$ cat config.mk
export PLATFORM = asap7
export DESIGN_NAME = rvfi_retire_compare
export DESIGN_NICKNAME = d
export VERILOG_FILES = /design/src/rtl/uvma_rvfi_pkg.sv /design/src/rtl/rvfi_cmp_fifo.sv /design/src/rtl/rvfi_retire_compare.sv
export SDC_FILE = /design/constraint.sdc
export NUM_CORES = 2
export LEC_CHECK = 0
export BUFFER_PORTS_ARGS = -buffer_cell BUFx2_ASAP7_75t_R
export CAP_MARGIN = 20
export CORE_MARGIN = 2
export CORE_UTILIZATION = 33
export CORNER = WC
export CTS_CLUSTER_SIZE = 12
export DETAILED_ROUTE_END_ITERATION = 7
export GPL_TIMING_DRIVEN = 0
export PLACE_DENSITY_LB_ADDON = 0.25
export SLEW_MARGIN = 30
export SYNTH_ARGS = -nofsm -noshare
export SYNTH_HDL_FRONTEND = slang
export SYNTH_SLANG_ARGS = --single-unit
$ cat constraint.sdc
# times in ps, capacitances in fF
create_clock -name clk_i -period 980 [get_ports clk_i]
set_input_delay 98 -clock clk_i [delete_from_list [all_inputs] [get_ports clk_i]]
set_output_delay 98 -clock clk_i [all_outputs]
set_load 5 [all_outputs]
$ cat src/rtl/uvma_rvfi_pkg.sv
// Shared types for the RVFI retirement checker: compare record, mask-bit
// positions, checker state and the field-compare helper.
package uvma_rvfi_pkg;

  // Width-independent storage: narrower XLEN values are zero-extended on entry.
  localparam int unsigned CMP_XLEN = 64;
  localparam int unsigned MASK_W   = 6;

  localparam int unsigned MASK_ORDER    = 0;
  localparam int unsigned MASK_PC       = 1;
  localparam int unsigned MASK_INSN     = 2;
  localparam int unsigned MASK_TRAP     = 3;
  localparam int unsigned MASK_RD_ADDR  = 4;
  localparam int unsigned MASK_RD_WDATA = 5;

  typedef struct packed {
    logic [63:0]         order;
    logic [CMP_XLEN-1:0] pc;
    logic [31:0]         insn;
    logic                trap;
    logic [4:0]          rd_addr;
    logic [CMP_XLEN-1:0] rd_wdata;
  } st_rvfi_cmp;

  typedef enum logic {
    ST_RUN  = 1'b0,
    ST_HALT = 1'b1
  } e_cmp_state;

  // Writes to x0 are architecturally discarded, so their data is not compared.
  function automatic logic [MASK_W-1:0] cmp_mask(input st_rvfi_cmp dut,
                                                 input st_rvfi_cmp rm);
    logic [MASK_W-1:0] m;
    m                = '0;
    m[MASK_ORDER]    = (dut.order   != rm.order);
    m[MASK_PC]       = (dut.pc      != rm.pc);
    m[MASK_INSN]     = (dut.insn    != rm.insn);
    m[MASK_TRAP]     = (dut.trap    != rm.trap);
    m[MASK_RD_ADDR]  = (dut.rd_addr != rm.rd_addr);
    m[MASK_RD_WDATA] = (dut.rd_addr != 5'd0) && (dut.rd_wdata != rm.rd_wdata);
    return m;
  endfunction

endpackage

$ cat src/rtl/rvfi_cmp_fifo.sv
// Synchronous FIFO of compare records; pointers carry an extra wrap bit so
// full and empty are distinguishable without a separate counter.
module rvfi_cmp_fifo
  import uvma_rvfi_pkg::*;
#(
  parameter int unsigned DEPTH = 8
) (
  input  logic                     clk_i,
  input  logic                     rst_i,
  input  logic                     push,
  input  logic                     pop,
  input  st_rvfi_cmp               din,
  output logic                     full,
  output logic                     empty,
  output logic [$clog2(DEPTH):0]   level,
  output st_rvfi_cmp               head
);

  localparam int unsigned AW = $clog2(DEPTH);

  st_rvfi_cmp    mem [DEPTH];
  logic [AW:0]   wr_ptr;
  logic [AW:0]   rd_ptr;
  logic          do_push;
  logic          do_pop;

  assign empty = (wr_ptr == rd_ptr);
  assign full  = (wr_ptr[AW] != rd_ptr[AW]) && (wr_ptr[AW-1:0] == rd_ptr[AW-1:0]);
  assign level = wr_ptr - rd_ptr;
  assign head  = mem[rd_ptr[AW-1:0]];

  // When full, a push is accepted only alongside a pop that frees the head slot.
  assign do_pop  = pop && !empty;
  assign do_push = push && (!full || do_pop);

  always_ff @(posedge clk_i) begin
    if (rst_i) begin
      wr_ptr <= '0;
      rd_ptr <= '0;
    end else begin
      if (do_push) wr_ptr <= wr_ptr + 1'b1;
      if (do_pop)  rd_ptr <= rd_ptr + 1'b1;
    end
  end

  // NOTE: storage has no reset; the cleared pointers alone make every stale slot unreachable.
  always_ff @(posedge clk_i) begin
    if (do_push) mem[wr_ptr[AW-1:0]] <= din;
  end

endmodule

$ cat src/rtl/rvfi_retire_compare.sv
// Lock-step retirement checker: queues DUT retirements, compares each against
// the reference result for the same instruction and freezes on the first error.
module rvfi_retire_compare
  import uvma_rvfi_pkg::*;
#(
  parameter int unsigned XLEN  = 32,
  parameter int unsigned DEPTH = 8
) (
  input  logic                     clk_i,
  input  logic                     rst_i,
  input  logic                     dut_valid_i,
  input  logic [63:0]              dut_order_i,
  input  logic [XLEN-1:0]          dut_pc_i,
  input  logic [31:0]              dut_insn_i,
  input  logic                     dut_trap_i,
  input  logic [4:0]               dut_rd_addr_i,
  input  logic [XLEN-1:0]          dut_rd_wdata_i,
  input  logic                     ref_valid_i,
  input  logic [63:0]              ref_order_i,
  input  logic [XLEN-1:0]          ref_pc_i,
  input  logic [31:0]              ref_insn_i,
  input  logic                     ref_trap_i,
  input  logic [4:0]               ref_rd_addr_i,
  input  logic [XLEN-1:0]          ref_rd_wdata_i,
  output logic                     mismatch_o,
  output logic [5:0]               mismatch_mask_o,
  output logic [63:0]              mismatch_order_o,
  output logic                     overflow_o,
  output logic                     orphan_o,
  output logic                     halted_o,
  output logic [31:0]              match_count_o,
  output logic [$clog2(DEPTH):0]   level_o
);

  e_cmp_state        state;
  st_rvfi_cmp        dut_entry;
  st_rvfi_cmp        rm_entry;
  st_rvfi_cmp        head;
  st_rvfi_cmp        cmp_entry;
  logic              fifo_full;
  logic              fifo_empty;
  logic              fifo_push;
  logic              fifo_pop;
  logic              bypass;
  logic              cmp_valid;
  logic              overflow_ev;
  logic              orphan_ev;
  logic [MASK_W-1:0] mask;

  always_comb begin
    dut_entry.order    = dut_order_i;
    dut_entry.pc       = CMP_XLEN'(dut_pc_i);
    dut_entry.insn     = dut_insn_i;
    dut_entry.trap     = dut_trap_i;
    dut_entry.rd_addr  = dut_rd_addr_i;
    dut_entry.rd_wdata = CMP_XLEN'(dut_rd_wdata_i);
    rm_entry.order     = ref_order_i;
    rm_entry.pc        = CMP_XLEN'(ref_pc_i);
    rm_entry.insn      = ref_insn_i;
    rm_entry.trap      = ref_trap_i;
    rm_entry.rd_addr   = ref_rd_addr_i;
    rm_entry.rd_wdata  = CMP_XLEN'(ref_rd_wdata_i);
  end

  // NOTE: every output of this block gets a default first, so no path leaves a latch behind.
  always_comb begin
    bypass      = 1'b0;
    fifo_pop    = 1'b0;
    fifo_push   = 1'b0;
    overflow_ev = 1'b0;
    orphan_ev   = 1'b0;
    cmp_valid   = 1'b0;
    if (state == ST_RUN) begin
      bypass      = fifo_empty && dut_valid_i && ref_valid_i;
      fifo_pop    = ref_valid_i && !fifo_empty;
      fifo_push   = dut_valid_i && !bypass && (!fifo_full || fifo_pop);
      overflow_ev = dut_valid_i && fifo_full && !fifo_pop;
      orphan_ev   = ref_valid_i && fifo_empty && !dut_valid_i;
      cmp_valid   = bypass || fifo_pop;
    end
    cmp_entry = bypass ? dut_entry : head;
    mask      = cmp_mask(cmp_entry, rm_entry);
  end

  rvfi_cmp_fifo #(
    .DEPTH (DEPTH)
  ) u_fifo (
    .clk_i (clk_i),
    .rst_i (rst_i),
    .push  (fifo_push),
    .pop   (fifo_pop),
    .din   (dut_entry),
    .full  (fifo_full),
    .empty (fifo_empty),
    .level (level_o),
    .head  (head)
  );

  // NOTE: state and outputs use <= so every read in this block sees pre-edge values.
  always_ff @(posedge clk_i) begin
    if (rst_i) begin
      state            <= ST_RUN;
      mismatch_o       <= 1'b0;
      mismatch_mask_o  <= '0;
      mismatch_order_o <= '0;
      overflow_o       <= 1'b0;
      orphan_o         <= 1'b0;
      halted_o         <= 1'b0;
      match_count_o    <= '0;
    end else if (state == ST_RUN) begin
      if (cmp_valid && (mask == '0)) begin
        match_count_o <= match_count_o + 32'd1;
      end
      if (cmp_valid && (mask != '0)) begin
        mismatch_o       <= 1'b1;
        mismatch_mask_o  <= mask;
        mismatch_order_o <= cmp_entry.order;
      end
      if (overflow_ev) overflow_o <= 1'b1;
      if (orphan_ev)   orphan_o   <= 1'b1;
      if ((cmp_valid && (mask != '0)) || overflow_ev || orphan_ev) begin
        state    <= ST_HALT;
        halted_o <= 1'b1;
      end
    end
  end

endmodule

Word level (Yosys, flattened, before mapping)
Memories as Yosys holds them, arrays and structs flattened. A register that Yosys moved wholly into a read port is not among the register bits.
Index checks and enable logic that the tools add are counted.
- memories: 1
- output and inout port bits: 110
- word-level logic and storage cells: 71
- memory bits (writable): 1328
- input port bits: 336
- bits in registers: 115
- eq/ne operators: 9
- mux-type cells: 13
- bitwise operators: 1
- $add $sub $neg: 4
- reductions and logical operators: 33
- memory list (name ; words ; width ; rd ports ; clocked after memory_dff ; write ports ; line ; RTL):
    u_fifo.mem ; 8 ; 166 ; 1 ; 1 ; 1 ; rvfi_cmp_fifo.sv:21 ; st_rvfi_cmp mem [DEPTH];
- operators by type and width (cell ; number):
    230-bit 2-to-1 mux ; 1
    64-bit by 32-bit inequality test with 1-bit output ; 2
    64-bit inequality test ; 1
    32-bit by 1-bit adder with 32-bit output, second input constant ; 1
    32-bit inequality test ; 1
    1-bit logical AND ; 15
    1-bit 2-to-1 mux ; 10
    2-bit AND reduction ; 5
    4-bit by 1-bit adder with 4-bit output, second input constant ; 2
    6-bit zero test ; 1
    3-bit 2-to-1 mux ; 2
    6-bit nonzero test ; 1
    1-bit zero test ; 5
    1-bit logical OR ; 5
    5-bit inequality test ; 1
    5-bit nonzero test ; 1
    4-bit equality test ; 1
    4-bit subtractor ; 1
    3-bit equality test ; 1
    1-bit inequality test ; 2
    1-bit inverter ; 1

Logic depth before layout (Yosys ltp)
- depth in word-level cells: 13
- gate-level depth with buffers: 19
- mapped depth without buffers: 13

By module
From an unflattened synthesis, not the netlist that was laid out.
- cell total of the unflattened synthesis: 11258
- area, all modules: 1417.963 um^2
- modules (own cells, without submodules) (module ; area an instance (um^2) ; times used ; cells an instance ; seq. area each (um^2)):
    rvfi_cmp_fifo ; 1251.095 ; 1 ; 9724 ; 539.752
    rvfi_retire_compare ; 166.868 ; 1 ; 1534 ; 31.201

Worst setup path after synthesis
OpenSTA, ideal clock, no wires.
- kind: flip-flop to flip-flop
- start: register u_fifo.rd_ptr[0]
- end: register mismatch_order_o[23]
- required time: 951.4 ps
- arrival: 870.2 ps
- library setup time: 28.6 ps
- clock period less this slack: 898.8 ps
- slack: 81.2 ps
- path buffers: 4
- cell stages (with the launch flop): 18
- cell sequence: DFFHQNx1 > XNOR2x2 > INVx1 > OR5x1 > BUFx2 > OR3x1 > OA31x2 > XNOR2x2 > AND4x1 > AND5x1 > AND4x1 > OA211x2 > AO21x1 > BUFx6f > BUFx12f > BUFx6f > AND3x1 > AO31x2
- longest elaborated chain between the ends: 10
- elaborated cells on any way between the ends: 20
- classes of those cells: eq/ne (7); mux (3); reduce/logical (10)
- RTL lines (item ; line ; RTL):
    start, declared ; rvfi_cmp_fifo.sv:23 ; logic [AW:0] rd_ptr;
    start signal, assigned ; rvfi_cmp_fifo.sv:42 ; if (do_pop) rd_ptr <= rd_ptr + 1'b1;
    4-bit equality test (*) ; rvfi_cmp_fifo.sv:27 ; assign empty = (wr_ptr == rd_ptr);
    1-bit logical AND (2 in a row) ; rvfi_retire_compare.sv:74 ; bypass = fifo_empty && dut_valid_i && ref_valid_i;
    1-bit 2-to-1 mux ; rvfi_retire_compare.sv:73 ; if (state == ST_RUN) begin
    230-bit 2-to-1 mux ; rvfi_retire_compare.sv:81 ; cmp_entry = bypass ? dut_entry : head;
    64-bit by 32-bit inequality test with 1-bit output / 5-bit nonzero test (equally long branches) ; uvma_rvfi_pkg.sv:40 ; m[MASK_RD_WDATA] = (dut.rd_addr != 5'd0) && (dut.rd_wdata != rm.rd_wdata);
    1-bit logical AND ; uvma_rvfi_pkg.sv:40 ;
    6-bit nonzero test ; rvfi_retire_compare.sv:114 ; if (cmp_valid && (mask != '0)) begin
    1-bit logical AND ; rvfi_retire_compare.sv:114 ;
    2-bit AND reduction (no line) ; -- ;
    end signal, assigned ; rvfi_retire_compare.sv:117 ; mismatch_order_o <= cmp_entry.order;
    end, declared ; rvfi_retire_compare.sv:27 ; output logic [63:0] mismatch_order_o,
Mark *: on every way between the ends. The rest lies on a longest branch, timed or not.
A chain may end at the register's enable or synchronous reset.

==> impl_metrics.toml <==
[floorplanning]
dieWidth_um = 59.4
dieArea_um2 = 3530
coreArea_um2 = 3050
die_h_um = 59.4
io_pins = 446
initial_core_util_pct = 33.2
rows = 204

[power_and_ir_drop]
power_frac_seq_pct = 37.2
comb_power_share_pct = 34.1
peakVddDrop_mv = 1.81
p_leak_nw = 15100
clockPowerShare_pct = 28.7
p_int_mw = 4.21
p_sw_share_pct = 30.0
p_sw_mw = 1.82
powerDensity_nw_per_um2 = 5160

[drt]
wire_per_inst_um = 5.24
via_per_inst = 9.31
drc_errors = 0
vias = 87200
initialDrtViolationCount = 2396
m3_wirelength_um = 20900
wl_m4_um = 8680
drt-m2-wl_um = 15900
ant_nets = 0
dr.pass1.iters = 5
routed_wl_um = 49100

[worst_setup_path]
cpMaxStageDelayCell = "AND4x2"
cp.arrival_ps = 1165
path_class = "flop to flop"
max_stage_delay_ps = 91
crit_buf_inv = 7
required_ps = 1120
crit_path_end_kind = "flop"
path_max_fanout = 10
worstPathCellList = "BUFx6f > INVx2 > AND2x2 > BUFx3 > BUFx4f > AO33x2 > OR3x1 > OAI21x1 > XOR2x2 > AND5x1 > AND4x2 > OA211x2 > AO21x1 > BUFx6f > BUFx12f > BUFx12f > AND3x1 > AO31x2"
cp-start-kind = "flop"
path_delay_family = "buffers and inverters"

[synth]
synth_comb_area_leader = "simple AND/OR/NAND/NOR gates"
synth.ff_latch_count = 1446
synth-simple-area-share_pct = 24.2
yosys_warnings = 1
syn_nets = 8278
synthCells = 7940
async_flop_share_pct = 0
synthXorXnorAreaFrac_pct = 2.87
avgSynthCellArea_um2 = 0.128
netlist_area_um2 = 1010
seq_area_frac_synth_pct = 41.6
synth-compound-area-share_pct = 23.2
synth_ff_type = "DFFHQNx1"
synth.distinct_cells = 43
synth_fa_ha_area_share_pct = 0.0403

[timing]
finalSetupTns_ps = -2899
tightest_slew_ps = 194
fin_ws_ps = -45.5
rsz0062_at_grt = "yes"
slew_headroom_pct = 39.3
skew_ps = 25.6
period_share_pct = 105
hold_violations = 0
finalSetupViolations = 99
layout_min_cycle_time_ps = 1026
clock.fmax_mhz = 975
drv_slew = 0

[job]
drv_cap = 0

[clock_network]
cts_buffers = 146
htreeDepth = 4
cts.sinks = 1446
cts_buffer_depth = 4
clock_latency_ps = 177
clkSlewWorstSetupHoldPaths_ps = 18
cts_tree = "built"
cts-root-buf = "BUFx16f"

[global_route]
grt_max_degree = 13
grt.total_usage_pct = 15.8
grt_pass1_vias = 69800
overflow = 0
grt_pass1_wl_um = 61400

[place]
place.gp.congestion = 0.668
placed_cells = 8834
place_hpwl_um = 33500
io_buffers = 278
place_area_um2 = 1050

[cells_and_area]
n_antenna_cell = 0
drive_gt1_share_pct = 30.2
mostFrequentLayoutCells = "DFFHQNx1, AO21x1, NOR2x1, BUFx2, NAND2x1"
syn_to_final_growth_pct = 15.6
design_area_um2 = 1170
fin_cells = 9367
fin_util_pct = 38.4
final_common_cell = "DFFHQNx1"
layout.nets = 9085

[hold_path]
hold_class = "input port to flop"

[status]
status = "complete, but fails checks"
violations = "setup timing"
-- cells by family (layout without fill, tap and decap cells) --
kind of cell / Yosys count / after routing
flops: 1446 / 1446
fa+ha+maj: 2 / 2
simple gates: 2762 / 2764
compound gates: 2245 / 2245
buf+inv: 1304 / 2115
xor+xnor: 181 / 181
-- cells in the mapped netlist, drive strengths merged, types with 41 or more instances --
master | number | area, um^2
AO33 | 113 | 16.5
AO31 | 46 | 10.7
OR4 | 41 | 4.18
XNOR2 | 165 | 26.6
NAND2 | 859 | 75.2
BUF | 807 | 60.7
OR2 | 76 | 6.65
INV | 497 | 21.8
OA211 | 402 | 46.9
OR3 | 134 | 11.7
NOR2 | 1351 | 118
AND4 | 68 | 6.94
AND3 | 145 | 12.8
AO21 | 1414 | 124
OA22 | 67 | 9.77
AND2 | 54 | 4.78
DFFHQN | 1446 | 422
AO221 | 66 | 9.62
OAI21 | 84 | 9.80
-- cell type report --
class | instances | area, um^2
clock inverters | 3 | 0.394
flip-flops and latches | 1446 | 422
multi-input cells | 5192 | 511
clock buffers | 151 | 64.1
well taps | 614 | 17.9
plain buffers | 806 | 83.0
fillers | 14600 | 1880
repair buffers | 658 | 51.3
inverters | 497 | 21.9
-- metal layers --
metal,track usage [%],share of wire [%]
M4,10.0,18
M6,0.839,0.62
M3,28.7,43
M5,6.24,6.3
M2,32.3,32
M7,0.542,0.48
-- worst reg2reg max path, stage by stage (launching register included) --
cell and delay, ps:
DFFHQNx2 90, BUFx6f 42, INVx2 33, AND2x2 45, BUFx3 57, BUFx4f 80
AO33x2 60, OR3x1 31, OAI21x1 40, XOR2x2 74, AND5x1 62, AND4x2 91
OA211x2 68, AO21x1 34, BUFx6f 35, BUFx12f 38, BUFx12f 31, AND3x1 42
AO31x2 38
-- power by group through the flow --
stage | Clock [mW] | Sequential (mW) | Combinational (mW)
3_3_place_gp | 0 | 2.28 | 1.87
4_1_cts | 1.72 | 2.24 | 2.00
5_1_grt | 1.77 | 2.26 | 2.10
6_report | 1.74 | 2.25 | 2.06
2_1_floorplan | 0 | 2.26 | 1.46
3_5_place_dp | 0 | 2.28 | 1.88
-- metrics by stage --
| step | hold WS (ps) | power, mW | setup WS [ps] |
|---|---|---|---|
| after floorplan | 76.3 | 3.72 | 81.2 |
| after global placement | 80.0 | 4.15 | -243 |
| after detailed placement | 80.7 | 4.16 | -252 |
| after CTS | 0.0151 | 5.97 | -13.1 |
| after global routing | 9.42 | 6.13 | -42.9 |
| final | 12.4 | 6.04 | -45.5 |
-- state kept, by name (all words and copies together) (netlist names), 4 cells and up, named ones only --
| name | flops |
|---|---|
| match_count_o | 32 |
| mismatch_mask_o | 6 |
| mismatch_order_o | 64 |
| u_fifo.mem | 1328 |
| u_fifo.rd_ptr | 4 |
| u_fifo.wr_ptr | 4 |
-- timing repair --
item | in CTS | in global routing
cloned | 7 | 4
hold buffers | 291 | 0
gates resized for setup | 894 | 39
setup buffers | 59 | 19
setup endpoints to repair | 105 | 100
pin swaps | 37 | 25
hold endpoints to repair | 1332 | 0
-- worst paths after layout --
kind / startpoint / end / slack, ps / cells past startpoint
worst min-delay path: dut_order_i[9] / u_fifo.mem[1][111] / 12 / 3
worst min register to register: overflow_o / overflow_o / 81 / 1
worst max register to register: flop / mismatch_order_o[49] / -46 / 18
worst max-delay path: flop / mismatch_order_o[49] / -46 / 18
Note: power is estimated with default switching activity, not from simulation.
